$ cat config.mk
export PLATFORM = asap7
export DESIGN_NAME = lfsr_seq_engine_flat
export DESIGN_NICKNAME = d
export VERILOG_FILES = /design/src/rtl/lfsr_seq_if.sv /design/src/rtl/lfsr_seq_engine.sv /design/src/flat_wrapper.sv
export SDC_FILE = /design/constraint.sdc
export NUM_CORES = 1
export LEC_CHECK = 0
export BUFFER_PORTS_ARGS = -buffer_cell BUFx2_ASAP7_75t_R
export CORE_ASPECT_RATIO = 0.8
export CORE_MARGIN = 1.2
export CORE_UTILIZATION = 40
export CORNER = BC
export DETAILED_ROUTE_END_ITERATION = 12
export GPL_TIMING_DRIVEN = 1
export HOLD_SLACK_MARGIN = 2.0
export SLEW_MARGIN = 0
export SYNTH_ARGS = -nofsm -noshare
export SYNTH_HDL_FRONTEND = slang
export SYNTH_SLANG_ARGS = --single-unit
$ cat constraint.sdc
# times in ps, capacitances in fF
create_clock -name clk -period 590 [get_ports clk]
set_clock_uncertainty 10 [all_clocks]
set_input_delay 118 -clock clk [delete_from_list [all_inputs] [get_ports clk]]
set_output_delay 118 -clock clk [all_outputs]
set_load 1 [all_outputs]
$ cat src/rtl/lfsr_seq_if.sv
// Handshake bundle for lfsr_seq_engine: request/seed inputs, write mirror port
// and the playback valid/ready stream.
interface lfsr_seq_if #(
   parameter int DATA_W = 4,
   parameter int ADDR_W = 5
);
   logic              start;
   logic [ADDR_W:0]   length;
   logic              seed_load;
   logic [15:0]       seed;
   logic              play;
   logic              play_ready;
   logic              busy;
   logic              finish;
   logic              wr_en;
   logic [ADDR_W-1:0] wr_addr;
   logic [DATA_W-1:0] wr_data;
   logic              play_valid;
   logic [DATA_W-1:0] play_data;
   logic              play_done;
   logic              err;

   modport master (
      output start, length, seed_load, seed, play, play_ready,
      input  busy, finish, wr_en, wr_addr, wr_data, play_valid, play_data, play_done, err
   );

   modport slave (
      input  start, length, seed_load, seed, play, play_ready,
      output busy, finish, wr_en, wr_addr, wr_data, play_valid, play_data, play_done, err
   );
endinterface

$ cat src/rtl/lfsr_seq_engine.sv
// LFSR run generator: writes a run of LFSR samples into internal RAM (mirrored
// on an external write port) and replays the last completed run over valid/ready.
module lfsr_seq_engine #(
   parameter int          DATA_W    = 4,
   parameter int          ADDR_W    = 5,
   parameter logic [15:0] LFSR_SEED = 16'hBEEF
) (
   input logic       clk,
   input logic       rst,
   lfsr_seq_if.slave bus
);
   localparam int              DEPTH   = 2**ADDR_W;
   localparam logic [ADDR_W:0] DEPTH_L = (ADDR_W+1)'(DEPTH);

   localparam logic [2:0] S_IDLE  = 3'd0;
   localparam logic [2:0] S_GEN   = 3'd1;
   localparam logic [2:0] S_GDONE = 3'd2;
   localparam logic [2:0] S_PLAY  = 3'd3;
   localparam logic [2:0] S_PDONE = 3'd4;

   logic [2:0]        state;
   logic [15:0]       lfsr, lfsr_nxt;
   logic [ADDR_W:0]   run_len, stored_len;
   logic [ADDR_W-1:0] cnt, rd, rd_nxt, wr_idx;
   logic [DATA_W-1:0] ram [DEPTH];
   logic              len_ok, idle_start, last_wr, last_rd, gen_wr;

   assign lfsr_nxt   = {lfsr[14:0], lfsr[15] ^ lfsr[13] ^ lfsr[12] ^ lfsr[10]};
   assign len_ok     = (bus.length != '0) && (bus.length <= DEPTH_L);
   assign idle_start = (state == S_IDLE) && !bus.seed_load && bus.start && len_ok;
   // Exit on the compare against the entry currently on the port, so a full
   // DEPTH run never wraps back onto entry 0.
   assign last_wr    = ({1'b0, bus.wr_addr} == run_len - 1'b1);
   assign last_rd    = ({1'b0, rd} == stored_len - 1'b1);
   assign gen_wr     = idle_start || ((state == S_GEN) && !last_wr);
   assign wr_idx     = idle_start ? '0 : cnt;
   assign rd_nxt     = rd + 1'b1;

   always_ff @(posedge clk) begin
      if (gen_wr) ram[wr_idx] <= lfsr[DATA_W-1:0];
   end

   always_ff @(posedge clk) begin
      if (rst) begin
         state          <= S_IDLE;
         lfsr           <= LFSR_SEED;
         run_len        <= '0;
         stored_len     <= '0;
         cnt            <= '0;
         rd             <= '0;
         bus.busy       <= 1'b0;
         bus.finish     <= 1'b0;
         bus.wr_en      <= 1'b0;
         bus.wr_addr    <= '0;
         bus.wr_data    <= '0;
         bus.play_valid <= 1'b0;
         bus.play_data  <= '0;
         bus.play_done  <= 1'b0;
         bus.err        <= 1'b0;
      end else begin
         bus.finish    <= 1'b0;
         bus.play_done <= 1'b0;
         bus.err       <= 1'b0;
         bus.wr_en     <= gen_wr;
         // Outputs carry the pre-advance sample; the LFSR steps on the same edge.
         if (gen_wr) begin
            bus.wr_addr <= wr_idx;
            bus.wr_data <= lfsr[DATA_W-1:0];
            lfsr        <= lfsr_nxt;
            cnt         <= wr_idx + 1'b1;
         end
         case (state)
            S_IDLE: begin
               if (bus.seed_load) begin
                  lfsr <= (bus.seed == 16'h0) ? LFSR_SEED : bus.seed;
               end else if (bus.start) begin
                  if (len_ok) begin
                     run_len  <= bus.length;
                     bus.busy <= 1'b1;
                     state    <= S_GEN;
                  end else begin
                     bus.err <= 1'b1;
                  end
               end else if (bus.play) begin
                  if (stored_len == '0) begin
                     bus.err <= 1'b1;
                  end else begin
                     rd             <= '0;
                     bus.play_data  <= ram['0];
                     bus.play_valid <= 1'b1;
                     bus.busy       <= 1'b1;
                     state          <= S_PLAY;
                  end
               end
            end
            S_GEN: begin
               if (last_wr) begin
                  bus.finish <= 1'b1;
                  state      <= S_GDONE;
               end
            end
            S_GDONE: begin
               stored_len <= run_len;
               bus.busy   <= 1'b0;
               state      <= S_IDLE;
            end
            S_PLAY: begin
               if (bus.play_ready) begin
                  if (last_rd) begin
                     bus.play_valid <= 1'b0;
                     bus.play_done  <= 1'b1;
                     state          <= S_PDONE;
                  end else begin
                     rd            <= rd_nxt;
                     bus.play_data <= ram[rd_nxt];
                  end
               end
            end
            S_PDONE: begin
               bus.busy <= 1'b0;
               state    <= S_IDLE;
            end
            default: state <= S_IDLE;
         endcase
      end
   end
endmodule

$ cat src/flat_wrapper.sv
// flat-port wrapper written by rule: the top's interface ports become plain ports
module lfsr_seq_engine_flat 
#(
   parameter int          DATA_W    = 4,
   parameter int          ADDR_W    = 5,
   parameter logic [15:0] LFSR_SEED = 16'hBEEF
)
  (clk, rst, bus_start, bus_length, bus_seed_load, bus_seed, bus_play, bus_play_ready, bus_busy, bus_finish, bus_wr_en, bus_wr_addr, bus_wr_data, bus_play_valid, bus_play_data, bus_play_done, bus_err);
  lfsr_seq_if #(.DATA_W(DATA_W), .ADDR_W(ADDR_W)) bus_i ();
  input logic clk;
  input logic rst;
  input wire logic [$bits(bus_i.start)-1:0] bus_start;
  input wire logic [$bits(bus_i.length)-1:0] bus_length;
  input wire logic [$bits(bus_i.seed_load)-1:0] bus_seed_load;
  input wire logic [$bits(bus_i.seed)-1:0] bus_seed;
  input wire logic [$bits(bus_i.play)-1:0] bus_play;
  input wire logic [$bits(bus_i.play_ready)-1:0] bus_play_ready;
  output wire logic [$bits(bus_i.busy)-1:0] bus_busy;
  output wire logic [$bits(bus_i.finish)-1:0] bus_finish;
  output wire logic [$bits(bus_i.wr_en)-1:0] bus_wr_en;
  output wire logic [$bits(bus_i.wr_addr)-1:0] bus_wr_addr;
  output wire logic [$bits(bus_i.wr_data)-1:0] bus_wr_data;
  output wire logic [$bits(bus_i.play_valid)-1:0] bus_play_valid;
  output wire logic [$bits(bus_i.play_data)-1:0] bus_play_data;
  output wire logic [$bits(bus_i.play_done)-1:0] bus_play_done;
  output wire logic [$bits(bus_i.err)-1:0] bus_err;
  assign bus_i.start = bus_start;
  assign bus_i.length = bus_length;
  assign bus_i.seed_load = bus_seed_load;
  assign bus_i.seed = bus_seed;
  assign bus_i.play = bus_play;
  assign bus_i.play_ready = bus_play_ready;
  assign bus_busy = bus_i.busy;
  assign bus_finish = bus_i.finish;
  assign bus_wr_en = bus_i.wr_en;
  assign bus_wr_addr = bus_i.wr_addr;
  assign bus_wr_data = bus_i.wr_data;
  assign bus_play_valid = bus_i.play_valid;
  assign bus_play_data = bus_i.play_data;
  assign bus_play_done = bus_i.play_done;
  assign bus_err = bus_i.err;
  lfsr_seq_engine #(.DATA_W(DATA_W), .ADDR_W(ADDR_W), .LFSR_SEED(LFSR_SEED)) u_core (.clk(clk), .rst(rst), .bus(bus_i));
endmodule
==> impl_metrics.tcl, run 1 <==
set metrics [dict create \
    setup_ws_ps 208 \
    first_global_vias 8593 \
    worst-endpoint-arrival_ps 422 \
    setup-violations-final 0 \
    remaining_drc_errors 0 \
    drt.antenna.violating_nets 0 \
    timing.critical_path.buf_inv 1 \
    crit_path_max_incr_delay_ps 85 \
    layout.cell_area.non_filler_sq_um 149 \
    ys_types 44 \
    coreArea_sq_um 346 \
    hpwlAfterDp_mm 2.18 \
    worst_setup_path_type "in2reg" \
    m3_wirelength_mm 1.36 \
    post_synth.cell_area_avg_sq_um 0.133 \
    vdd_drop_max_v 0.00426 \
    num-nets-final 1084 \
    seq_area_frac_synth 0.386 \
    path_cells "BUFx2, OR5x1, XOR2x2, NAND2x1, AND3x1, NAND2x1, AOI21x1" \
    m4_length_microns 296 \
    latest_clock_arrival_within_the_worst_skew_pair_ps 66 \
    timing_max_transition_violations_final 0 \
    min_from "u_core.ram[8][1]$_DFFE_PP_" \
    yosys_register_bits 188 \
    global_route.overflow_total 0 \
    antenna_cells 0 \
    route.vias.total 9788 \
    rr_worst_depth 7 \
    leakage_nw 103 \
    critical_path_peak_fanout 31 \
    number_of_placed_cells_counting_well_taps 1159 \
    area.growth.synth_to_final_pct 5.13 \
    synth.top_cell.area_share 0.386 \
    die_h_microns 19.3 \
    clock_tree_buf_depth 2 \
    path_delay_family "simple AND/OR/NAND/NOR gates" \
    cpMostUsedCell "NAND2x1_ASAP7_75t_R" \
    place.port_buffers 46 \
    detail_route.vias_per_cell 8.22 \
    minimum_clock_period_ps 382 \
    pwr_density_cell_mw_per_mm2 9990 \
    post_synth_xor_area_fraction 0.0217 \
    required_ps 629 \
    wire_per_inst_microns 2.68 \
    cts_hold_buffers 0 \
    synth-compound-area-share 0.285 \
    initial_utilization 0.411 \
    result_of_the_run "complete, no violations" \
    grt_max_degree 59 \
    final_layout_size_suffix_gt1_frac 0.277 \
    worstHoldPathCells 1 \
    design.portCount 47 \
    routed_wirelength_mm 3.20 \
    synth_cells 1070 \
    length_of_the_first_detailed_routing_pass_in_iterations 4 \
    dpl_worst_slack_ps 150 \
    synth_adder_area_share 0 \
    fillerInstances 1670 \
    worstSetupEndpointType "flip-flop" \
    min-delay-path-class "reg2reg" \
    regToRegStartpoint "u_core.state[0]$_SDFFE_PP0P_" \
    clock.fmax_ghz 2.61 \
    final_cell_count_no_fill 1191 \
    netlist.top_cell.by_area "DFFHQNx1_ASAP7_75t_R" \
    clkSlewWorstSetupHoldPaths_ps 14 \
    syn-num-nets 1098 \
    cts_buffers 17 \
    detail_route.iter0.violations 202 \
    path_depth 7 \
    cts_tree "built" \
    worst-slew-pin-transition_ps 206 \
    fp.dieArea_sq_um 452 \
    cts-htree-levels 4 \
    chipWidth_microns 23.5 \
    async_reset_ff_frac 0 \
    finalWeightedCongestion 0.570 \
    synthesis.yosys.warnings 1 \
    reg2reg_slack_ps 228 \
    post_syn_area_sq_um 142 \
    post_cts_resized 0 \
    hold_viol_final 0 \
    cpMaxStageDelayCell "NAND2x1_ASAP7_75t_R" \
    max-slew-margin-rel 0.356 \
    wirelength_m2_mm 1.48 \
    crit_path_start_kind "primary input" \
    synth_top_cells_by_area "DFFHQNx1_ASAP7_75t_R (39%), AOI21x1_ASAP7_75t_R (10%), AND3x1_ASAP7_75t_R (7.9%), NAND2x1_ASAP7_75t_R (5.0%), OA21x2_ASAP7_75t_R (4.2%)" \
    whs_endpoint "u_core.ram[8][1]$_DFFE_PP_" \
    cap_violations 0 \
    placedInstanceArea_sq_um 143 \
    clkSinkCount 188 \
    rows 61 \
    main_combinational_cell_family_by_area_after_synthesis "compound AO/OA/AOI/OAI gates" \
    buffer_cell_driving_the_clock_tree_root "BUFx4_ASAP7_75t_R" \
    rr_endpoint "u_core.ram[29][3]$_DFFE_PP_" \
    global_route_wire_length_before_repair_mm 4.86 \
    fin_setup_tns_ps 0 \
    rsz_0062_raised_after_global_routing "no" \
    synth_top_flop_cell "DFFHQNx1_ASAP7_75t_R" \
    post-route-period-util 0.648 \
    grt_usage 0.0854 \
    post_synth_and_or_nand_nor_area_fraction 0.239 \
    cts.repair_timing.setup_buffer_count 0 \
]
## metal layers
layer,share of wire,track usage,vias to the layer above
M1,-,-,3751
M2,0.46,0.227,5510
M3,0.43,0.146,475
M4,0.093,0.0301,48
M5,0.015,0.0171,4
M6,0.0022,0,0
M7,0,0,-
## layout make-up
class,instances,area [sq um],area share
Clock buffer,26,5.85,0.0391
Clock inverter,6,0.831,0.00556
Inverter,72,3.16,0.0212
Multi-Input combinational cell,728,77.5,0.519
Sequential cell,188,54.8,0.367
Tap cell,122,3.56,0.0238
Timing Repair Buffer,49,3.62,0.0242
## sequential cells by signal, summed over array words and instances, names as in the netlist
name	count
u_core.bus.err	1
u_core.run_len	6
u_core.ram	128
u_core.state	3
u_core.bus.play_valid	1
u_core.bus.busy	1
u_core.bus.wr_data	4
u_core.stored_len	6
u_core.bus.wr_en	1
u_core.lfsr	16
u_core.bus.play_done	1
u_core.cnt	5
u_core.bus.play_data	4
u_core.rd	5
u_core.bus.finish	1
u_core.bus.wr_addr	5
## cells in the mapped netlist (14+ instances only)
| cell type | number |
|---|---|
| OR2x2_ASAP7_75t_R | 21 |
| OA21x2_ASAP7_75t_R | 59 |
| AND3x1_ASAP7_75t_R | 128 |
| OA211x2_ASAP7_75t_R | 37 |
| AND2x2_ASAP7_75t_R | 39 |
| NAND2x1_ASAP7_75t_R | 82 |
| BUFx3_ASAP7_75t_R | 21 |
| DFFHQNx1_ASAP7_75t_R | 188 |
| BUFx2_ASAP7_75t_R | 58 |
| AO21x1_ASAP7_75t_R | 37 |
| OA22x2_ASAP7_75t_R | 14 |
| AOI21x1_ASAP7_75t_R | 123 |
| AOI22x1_ASAP7_75t_R | 14 |
| INVx1_ASAP7_75t_R | 71 |
| OR3x1_ASAP7_75t_R | 34 |
## worst reg2reg max path, stage by stage (launching register included)
cell	delay [ps]
DFFHQNx1_ASAP7_75t_R	60
AND3x2_ASAP7_75t_R	40
AND3x2_ASAP7_75t_R	30
NAND2x1_ASAP7_75t_R	66
AND4x1_ASAP7_75t_R	42
BUFx3_ASAP7_75t_R	30
NAND2x1_ASAP7_75t_R	70
AOI21x1_ASAP7_75t_R	11
## through the flow
stage / total power [mW] / hold slack [ps] / util
detailed placement: 1.03 / 25.3 / 0.412
floorplan: 0.978 / 24.0 / -
global route: 1.53 / 26.5 / 0.432
finish: 1.49 / 25.3 / 0.432
global placement: 1.02 / 24.9 / 0.412
CTS: 1.50 / 25.5 / 0.432
## power by group
part           internal, mW  switching [mW]
clock network         0.289           0.195
registers             0.564          0.0809
logic                 0.178           0.185
## cell usage in the layout, fill, tap and decap left out, types with 12 or more instances in the layout
cell type             instances
NOR2x1_ASAP7_75t_R           12
AOI22x1_ASAP7_75t_R          14
BUFx2_ASAP7_75t_R            48
AND2x2_ASAP7_75t_R           39
NAND2x1_ASAP7_75t_R          82
AND3x1_ASAP7_75t_R          128
OA21x2_ASAP7_75t_R           59
XNOR2x2_ASAP7_75t_R          12
INVx1_ASAP7_75t_R            71
DFFHQNx1_ASAP7_75t_R        188
AO21x1_ASAP7_75t_R           37
OR3x1_ASAP7_75t_R            34
AOI21x1_ASAP7_75t_R         123
OA211x2_ASAP7_75t_R          37
AO32x1_ASAP7_75t_R           12
OA22x2_ASAP7_75t_R           14
OR2x2_ASAP7_75t_R            21
BUFx10_ASAP7_75t_R           16
## logic make-up (layout without fill, tap and decap cells)
logic type,after synthesis,count (layout)
flops,188,188
compound gates,342,342
simple gates,367,367
buf+inv,154,153
xor+xnor,19,19
## worst max-delay path by stage
| stage | from | to | slack, ps |
|---|---|---|---|
| detailed placement | bus_length[4] | u_core.ram[16][2]$_DFFE_PP_ | 150 |
| finish | bus_length[4] | u_core.ram[17][0]$_DFFE_PP_ | 208 |
| CTS | bus_length[4] | u_core.ram[16][2]$_DFFE_PP_ | 216 |
| floorplan | bus_length[4] | u_core.ram[7][0]$_DFFE_PP_ | 270 |
| global placement | bus_length[4] | u_core.ram[17][0]$_DFFE_PP_ | 152 |
| global route | bus_length[4] | u_core.ram[16][3]$_DFFE_PP_ | 202 |
Note: power is estimated with default switching activity, not from simulation.
==> inputs of run 2 (changes only) <==
ABC_AREA = 1   (was unset)
clock period = 330 ps   (was 590 ps; I/O delays follow)
==> run 2 against run 1 <==
Compared with the run above: setup slack got worse by 180 ps; utilization is 0.78 points higher; sequential power increased by 74%; synthesized cell count is 28% higher; critical path type is now reg2reg; via count up 18%; highest routed layer is now M5; non-clock buffer count is 58 higher; final cell count is 29% higher; worst hold slack worse by 16 ps; clock-buffer cell count grew 5.
==> impl_metrics.tcl, run 2 <==
set metrics [dict create \
    result_of_the_run "complete, no violations" \
    cts_buffers 17 \
    power_frac_clock 0.297 \
    seq_area_frac_synth 0.314 \
    cts-htree-levels 4 \
    clkSlewWorstSetupHoldPaths_ps 11 \
    hpwlAfterDp_mm 2.64 \
    drt.antenna.violating_nets 0 \
    synth_cells 1366 \
    critical_path_peak_fanout 13 \
    m3_wirelength_mm 1.64 \
    die_h_microns 21.1 \
    timing_max_transition_violations_final 0 \
    buffer_cell_driving_the_clock_tree_root "BUFx8_ASAP7_75t_R" \
    remaining_drc_errors 0 \
    worstHoldPathCells 2 \
    crit_path_max_incr_delay_ps 50 \
    synthesis.yosys.warnings 1 \
    crit_path_start_kind "flip-flop" \
    min-delay-path-class "in2reg" \
    switching_power_mw 1.33 \
    post-route-period-util 0.926 \
    synth_top_cells_by_area "DFFHQNx1_ASAP7_75t_R (31%), NOR3x1_ASAP7_75t_R (13%), NOR2x1_ASAP7_75t_R (11%), AOI21x1_ASAP7_75t_R (7.7%), OAI21x1_ASAP7_75t_R (6.0%)" \
    whs_endpoint "u_core.bus.play_done$_SDFF_PP0_" \
    global_route_wire_length_before_repair_mm 5.68 \
    rr_endpoint "u_core.lfsr[5]$_SDFF_PP1_" \
    length_of_the_first_detailed_routing_pass_in_iterations 3 \
    initial_utilization 0.409 \
    grt_max_degree 44 \
    synth_top_flop_cell "DFFHQNx1_ASAP7_75t_R" \
    wirelength_m2_mm 1.78 \
    p_comb_frac 0.383 \
    worst-slew-pin-transition_ps 146 \
    yosys_register_bits 188 \
    detail_route.vias_per_cell 7.49 \
    rows 68 \
    path_delay_family "compound AO/OA/AOI/OAI gates" \
    global_route.overflow_total 0 \
    path_cells "AND3x1, AND3x4, INVx1, AOI21x1, AOI21x1, BUFx6f, BUFx3, OAI21x1, OAI21x1, NAND2x1" \
    yosys-top-cells-count "NOR2x1_ASAP7_75t_R (218), DFFHQNx1_ASAP7_75t_R (188), INVx1_ASAP7_75t_R (163), NOR3x1_ASAP7_75t_R (145), AOI21x1_ASAP7_75t_R (115)" \
    cpMaxStageDelayCell "DFFHQNx1_ASAP7_75t_R" \
    first_global_vias 10200 \
    leading_cell_type_in_the_layout_fill_and_taps_excluded "NOR2x1_ASAP7_75t_R" \
    clock.fmax_ghz 3.27 \
    coreArea_sq_um 427 \
    num-nets-final 1422 \
    latest_clock_arrival_within_the_worst_skew_pair_ps 62 \
    mostFrequentLayoutCells "NOR2x1_ASAP7_75t_R (218), DFFHQNx1_ASAP7_75t_R (188), INVx1_ASAP7_75t_R (163)" \
    max-slew-margin-rel 0.545 \
    power_switching_share 0.380 \
    post_cts_resized 0 \
    setup-violations-final 0 \
    pwr_density_cell_mw_per_mm2 18700 \
    hold-worst-slack_ps 9.24 \
    worstSetupEndpointType "flip-flop" \
    minimum_clock_period_ps 306 \
    area.growth.synth_to_final_pct 7.49 \
    worst_setup_path_type "reg2reg" \
    cts_tree "built" \
    syn-num-nets 1394 \
    timing.critical_path.buf_inv 3 \
    clkSinkCount 188 \
    design.portCount 47 \
    final_layout_size_suffix_gt1_frac 0.213 \
    antenna_cells 0 \
    hold_viol_final 0 \
    leakage_nw 118 \
    seq_power_share 0.320 \
    wire_per_inst_microns 2.40 \
    worst-endpoint-arrival_ps 341 \
    cap_violations 0 \
    totalPowerFinal_mw 3.51 \
    m4_length_microns 218 \
    rsz_0062_raised_after_global_routing "no" \
    rr_worst_depth 10 \
    ys_types 35 \
    routed_wirelength_mm 3.70 \
    finalWeightedCongestion 0.559 \
    fin_setup_tns_ps 0 \
    vdd_drop_max_v 0.00647 \
    min_from "bus_play_ready" \
    netlist.top_cell.by_area "DFFHQNx1_ASAP7_75t_R" \
    route.vias.total 11600 \
    path_depth 10 \
    async_reset_ff_frac 0 \
    post_syn_area_sq_um 175 \
    cell_internal_pwr_mw 2.18 \
    regToRegStartpoint "u_core.state[2]$_SDFFE_PP0P_" \
    grt_usage 0.0821 \
    detail_route.iter0.violations 141 \
    reg2reg_slack_ps 24 \
    registers.top_by_ff_count "u_core.ram" \
    fp.dieArea_sq_um 543 \
    place.port_buffers 46 \
    clock_tree_buf_depth 2 \
    registers_with_the_most_flip_flops "u_core.ram (128), u_core.lfsr (16)" \
    largest_register_ffs 128 \
    synth.top_cell.area_share 0.314 \
    cts_hold_buffers 0 \
    cts.repair_timing.setup_buffer_count 0 \
    post_synth.cell_area_avg_sq_um 0.128 \
    chipWidth_microns 25.8 \
    required_ps 365 \
    yosys.cell_count.top_type "NOR2x1_ASAP7_75t_R" \
]
==> run 2: changes by cell type after synthesis, moves of 42 or more <==
cell                 previous run  this run
OA21x2_ASAP7_75t_R             59       101
INVx1_ASAP7_75t_R              71       163
NOR2x1_ASAP7_75t_R             12       218
OAI21x1_ASAP7_75t_R             9        90
AND3x1_ASAP7_75t_R            128        13
NOR3x1_ASAP7_75t_R              1       145
==> run 2: power by group through the flow <==
stage	Sequential, mW	Combinational (mW)	Clock (mW)
final	1.12	1.34	1.04
after floorplan	1.14	1.19	0
after global routing	1.13	1.41	1.08
after detailed placement	1.15	1.35	0
after global placement	1.15	1.34	0
after CTS	1.13	1.35	1.05
==> run 2: how the worst max path moves through the flow <==
stage / startpoint / endpoint / slack [ps]
after floorplan: bus_length[2] / u_core.ram[2][1]$_DFFE_PP_ / 48
after global placement: bus_length[2] / u_core.bus.wr_addr[0]$_SDFFE_PP0P_ / 21
after detailed placement: bus_length[2] / u_core.bus.wr_addr[0]$_SDFFE_PP0P_ / 19
after CTS: u_core.state[2]$_SDFFE_PP0P_ / u_core.lfsr[8]$_SDFF_PP0_ / 29
after global routing: u_core.state[0]$_SDFFE_PP0P_ / u_core.lfsr[5]$_SDFF_PP1_ / 13
final: u_core.state[2]$_SDFFE_PP0P_ / u_core.lfsr[5]$_SDFF_PP1_ / 24
==> run 2: per-stage QoR <==
stage	setup slack (ps)	util	instance area (sq um)	cells
6_report	24.5	0.440	188	1542
5_1_grt	12.8	0.440	188	1542
4_1_cts	29.3	0.440	188	1542
3_5_place_dp	18.8	0.421	180	1511
3_3_place_gp	21.3	0.421	180	1511
2_1_floorplan	47.5	-	175	1366
==> run 2: final cells by class <==
type	instances	area (sq um)
multi-input combinational	914	104
inverter	166	7.32
timing repair buffer	107	9.80
clock buffer	31	8.03
fill	2073	240
sequential	188	54.8
tap	136	3.97
==> run 2: kinds of logic after synthesis <==
logic type / Yosys count / share of synthesized area
xor gates and xnor gates: 20 / 0.0185
buffers and inverters: 264 / 0.0924
and+or+nand+nor: 531 / 0.337
DFF: 188 / 0.314
AOI/OAI and AO/OA: 363 / 0.238
==> run 2: routing by layer <==
layer | global-route usage | vias up | share of wire
M1 | - | 4527 | -
M2 | 0.221 | 6536 | 0.48
M3 | 0.147 | 431 | 0.44
M4 | 0.0167 | 59 | 0.059
M5 | 0.0168 | 0 | 0.018
M6 | 0 | 0 | 0
M7 | 0 | - | 0
==> inputs of run 3 (changes only) <==
CORE_MARGIN = 1   (was 1.2)
clock period = 290 ps   (was 330 ps; I/O delays follow)
==> run 3 against run 2 <==
Compared with the run above: non-clock buffer count up 54; combinational power increased by 22%; final area increased by 3.3%; fmax is 7.6% higher; first-iteration DRC count is 23% higher; power increased by 15%; final cell count grew 3.6%; via count grew 2.1%; clock power grew 9%.
==> impl_metrics.tcl, run 3 (synthesis results as in run 2) <==
set metrics [dict create \
    setup-violations-final 0 \
    setup_ws_ps 6.13 \
    fp.dieArea_sq_um 525 \
    mostFrequentLayoutCells "NOR2x1_ASAP7_75t_R (218), DFFHQNx1_ASAP7_75t_R (185), INVx1_ASAP7_75t_R (162)" \
    cts_buffers 17 \
    buffer_cell_driving_the_clock_tree_root "BUFx8_ASAP7_75t_R" \
    registers.top_by_ff_count "u_core.ram" \
    rows 68 \
    place.port_buffers 46 \
    design.portCount 47 \
    global_route_wire_length_before_repair_mm 5.78 \
    minimum_clock_period_ps 284 \
    required_ps 330 \
    antenna_cells 0 \
    remaining_drc_errors 0 \
    area.growth.synth_to_final_pct 11.1 \
    cts-htree-levels 4 \
    clock_tree_buf_depth 2 \
    dpl_worst_slack_ps 4.30 \
    worstSetupEndpointType "flip-flop" \
    hold-worst-slack_ps 3.76 \
    rr_worst_depth 12 \
    clock.fmax_ghz 3.52 \
    wire_per_inst_microns 2.35 \
    crit_path_max_incr_delay_ps 51 \
    first_global_vias 10600 \
    coreArea_sq_um 428 \
    path_delay_family "buffers and inverters" \
    grt_usage 0.0876 \
    clkSlewWorstSetupHoldPaths_ps 12 \
    final_layout_size_suffix_gt1_frac 0.246 \
    timing_max_transition_violations_final 0 \
    global_route.overflow_total 0 \
    cap_violations 0 \
    initial_utilization 0.408 \
    detail_route.iter0.violations 173 \
    post-route-period-util 0.979 \
    cpMaxStageDelayCell "DFFHQNx2_ASAP7_75t_R" \
    crit_path_start_kind "flip-flop" \
    clkSinkCount 188 \
    length_of_the_first_detailed_routing_pass_in_iterations 4 \
    timing.critical_path.buf_inv 4 \
    min-delay-path-class "in2reg" \
    vdd_drop_max_v 0.00880 \
    routed_wirelength_mm 3.75 \
    worst_setup_path_type "reg2reg" \
    critical_path_peak_fanout 6 \
    max-slew-margin-rel 0.557 \
    result_of_the_run "complete, no violations" \
    die_h_microns 20.7 \
    pwr_density_cell_mw_per_mm2 20800 \
    latest_clock_arrival_within_the_worst_skew_pair_ps 69 \
    worst-endpoint-arrival_ps 324 \
    path_depth 12 \
    registers_with_the_most_flip_flops "u_core.ram (128), u_core.lfsr (16)" \
    largest_register_ffs 128 \
    worstHoldPathCells 5 \
    cts_tree "built" \
    path_cells "INVx2, XOR2x1, XOR2x1, NAND2x1, NOR2x1, AOI21x1, BUFx6f, OAI21x1, BUFx6f, BUFx6f, NOR3x1, NOR2x1" \
    leakage_nw 127 \
    grt_max_degree 44 \
    worst-slew-pin-transition_ps 142 \
    route.vias.total 11800 \
    cpMostUsedCell "BUFx6f_ASAP7_75t_R" \
    num-nets-final 1476 \
    finalWeightedCongestion 0.582 \
    hold_viol_final 0 \
    leading_cell_type_in_the_layout_fill_and_taps_excluded "NOR2x1_ASAP7_75t_R" \
    hpwlAfterDp_mm 2.74 \
    chipWidth_microns 25.4 \
    detail_route.vias_per_cell 7.39 \
    drt.antenna.violating_nets 0 \
]
run 3: what timing repair did:
item                       4_1_cts  5_1_grt
hold buffers                     2        1
gates resized for setup          0        8
setup buffers                    0       10
hold endpoints to repair         2        1
setup endpoints to repair        0       76
run 3: metal layers:
metal	up-vias	routed length [microns]	global-route usage
M1	4635	-	-
M2	6621	1790	0.238
M6	0	0	0
M5	0	65	0.0179
M7	-	0	0
M4	66	243	0.0160
M3	479	1650	0.156
run 3: worst register-to-register path, delay by kind of cell (launching register included):
kind | cells | stage delay [ps]
AOI/OAI and AO/OA | 2 | 41
xor gates and xnor gates | 2 | 43
buffers and inverters | 4 | 71
DFF | 1 | 51
and+or+nand+nor | 4 | 49
run 3: cell type report:
| cell class | instances | area (sq um) |
|---|---|---|
| fill | 2032 | 234 |
| multi-input combinational | 914 | 104 |
| sequential | 188 | 54.9 |
| timing repair buffer | 161 | 15.9 |
| inverter | 166 | 7.33 |
| clock buffer | 21 | 6.33 |
| tap | 136 | 3.97 |
| clock inverter | 11 | 1.76 |
run 3: power breakdown:
group | leakage, nW | total [mW] | internal [mW] | switching, mW
sequential | 27.9 | 1.28 | 1.18 | 0.102
clock | 7.29 | 1.13 | 0.662 | 0.463
combinational | 91.7 | 1.63 | 0.608 | 1.02
run 3: path summary, 6_finish.rpt:
kind / start / to / slack, ps
max reg2reg: u_core.run_len[2]$_SDFFE_PP0P_ / u_core.ram[2][2]$_DFFE_PP_ / 6
min: bus_seed[1] / u_core.lfsr[1]$_SDFF_PP1_ / 4
max: u_core.run_len[2]$_SDFFE_PP0P_ / u_core.ram[2][2]$_DFFE_PP_ / 6
min reg2reg: u_core.lfsr[0]$_SDFF_PP1_ / u_core.lfsr[0]$_SDFF_PP1_ / 33
run 3: stage by stage:
step | std cells | total power, mW | area (sq um) | util | setup TNS [ps]
after floorplan | 1366 | 2.65 | 175 | - | 0
after global placement | 1550 | 2.91 | 184 | 0.431 | 0
after detailed placement | 1550 | 2.91 | 184 | 0.431 | 0
after CTS | 1584 | 4.02 | 193 | 0.450 | 0
after global routing | 1597 | 4.15 | 194 | 0.453 | -6.40
final | 1597 | 4.03 | 194 | 0.453 | 0
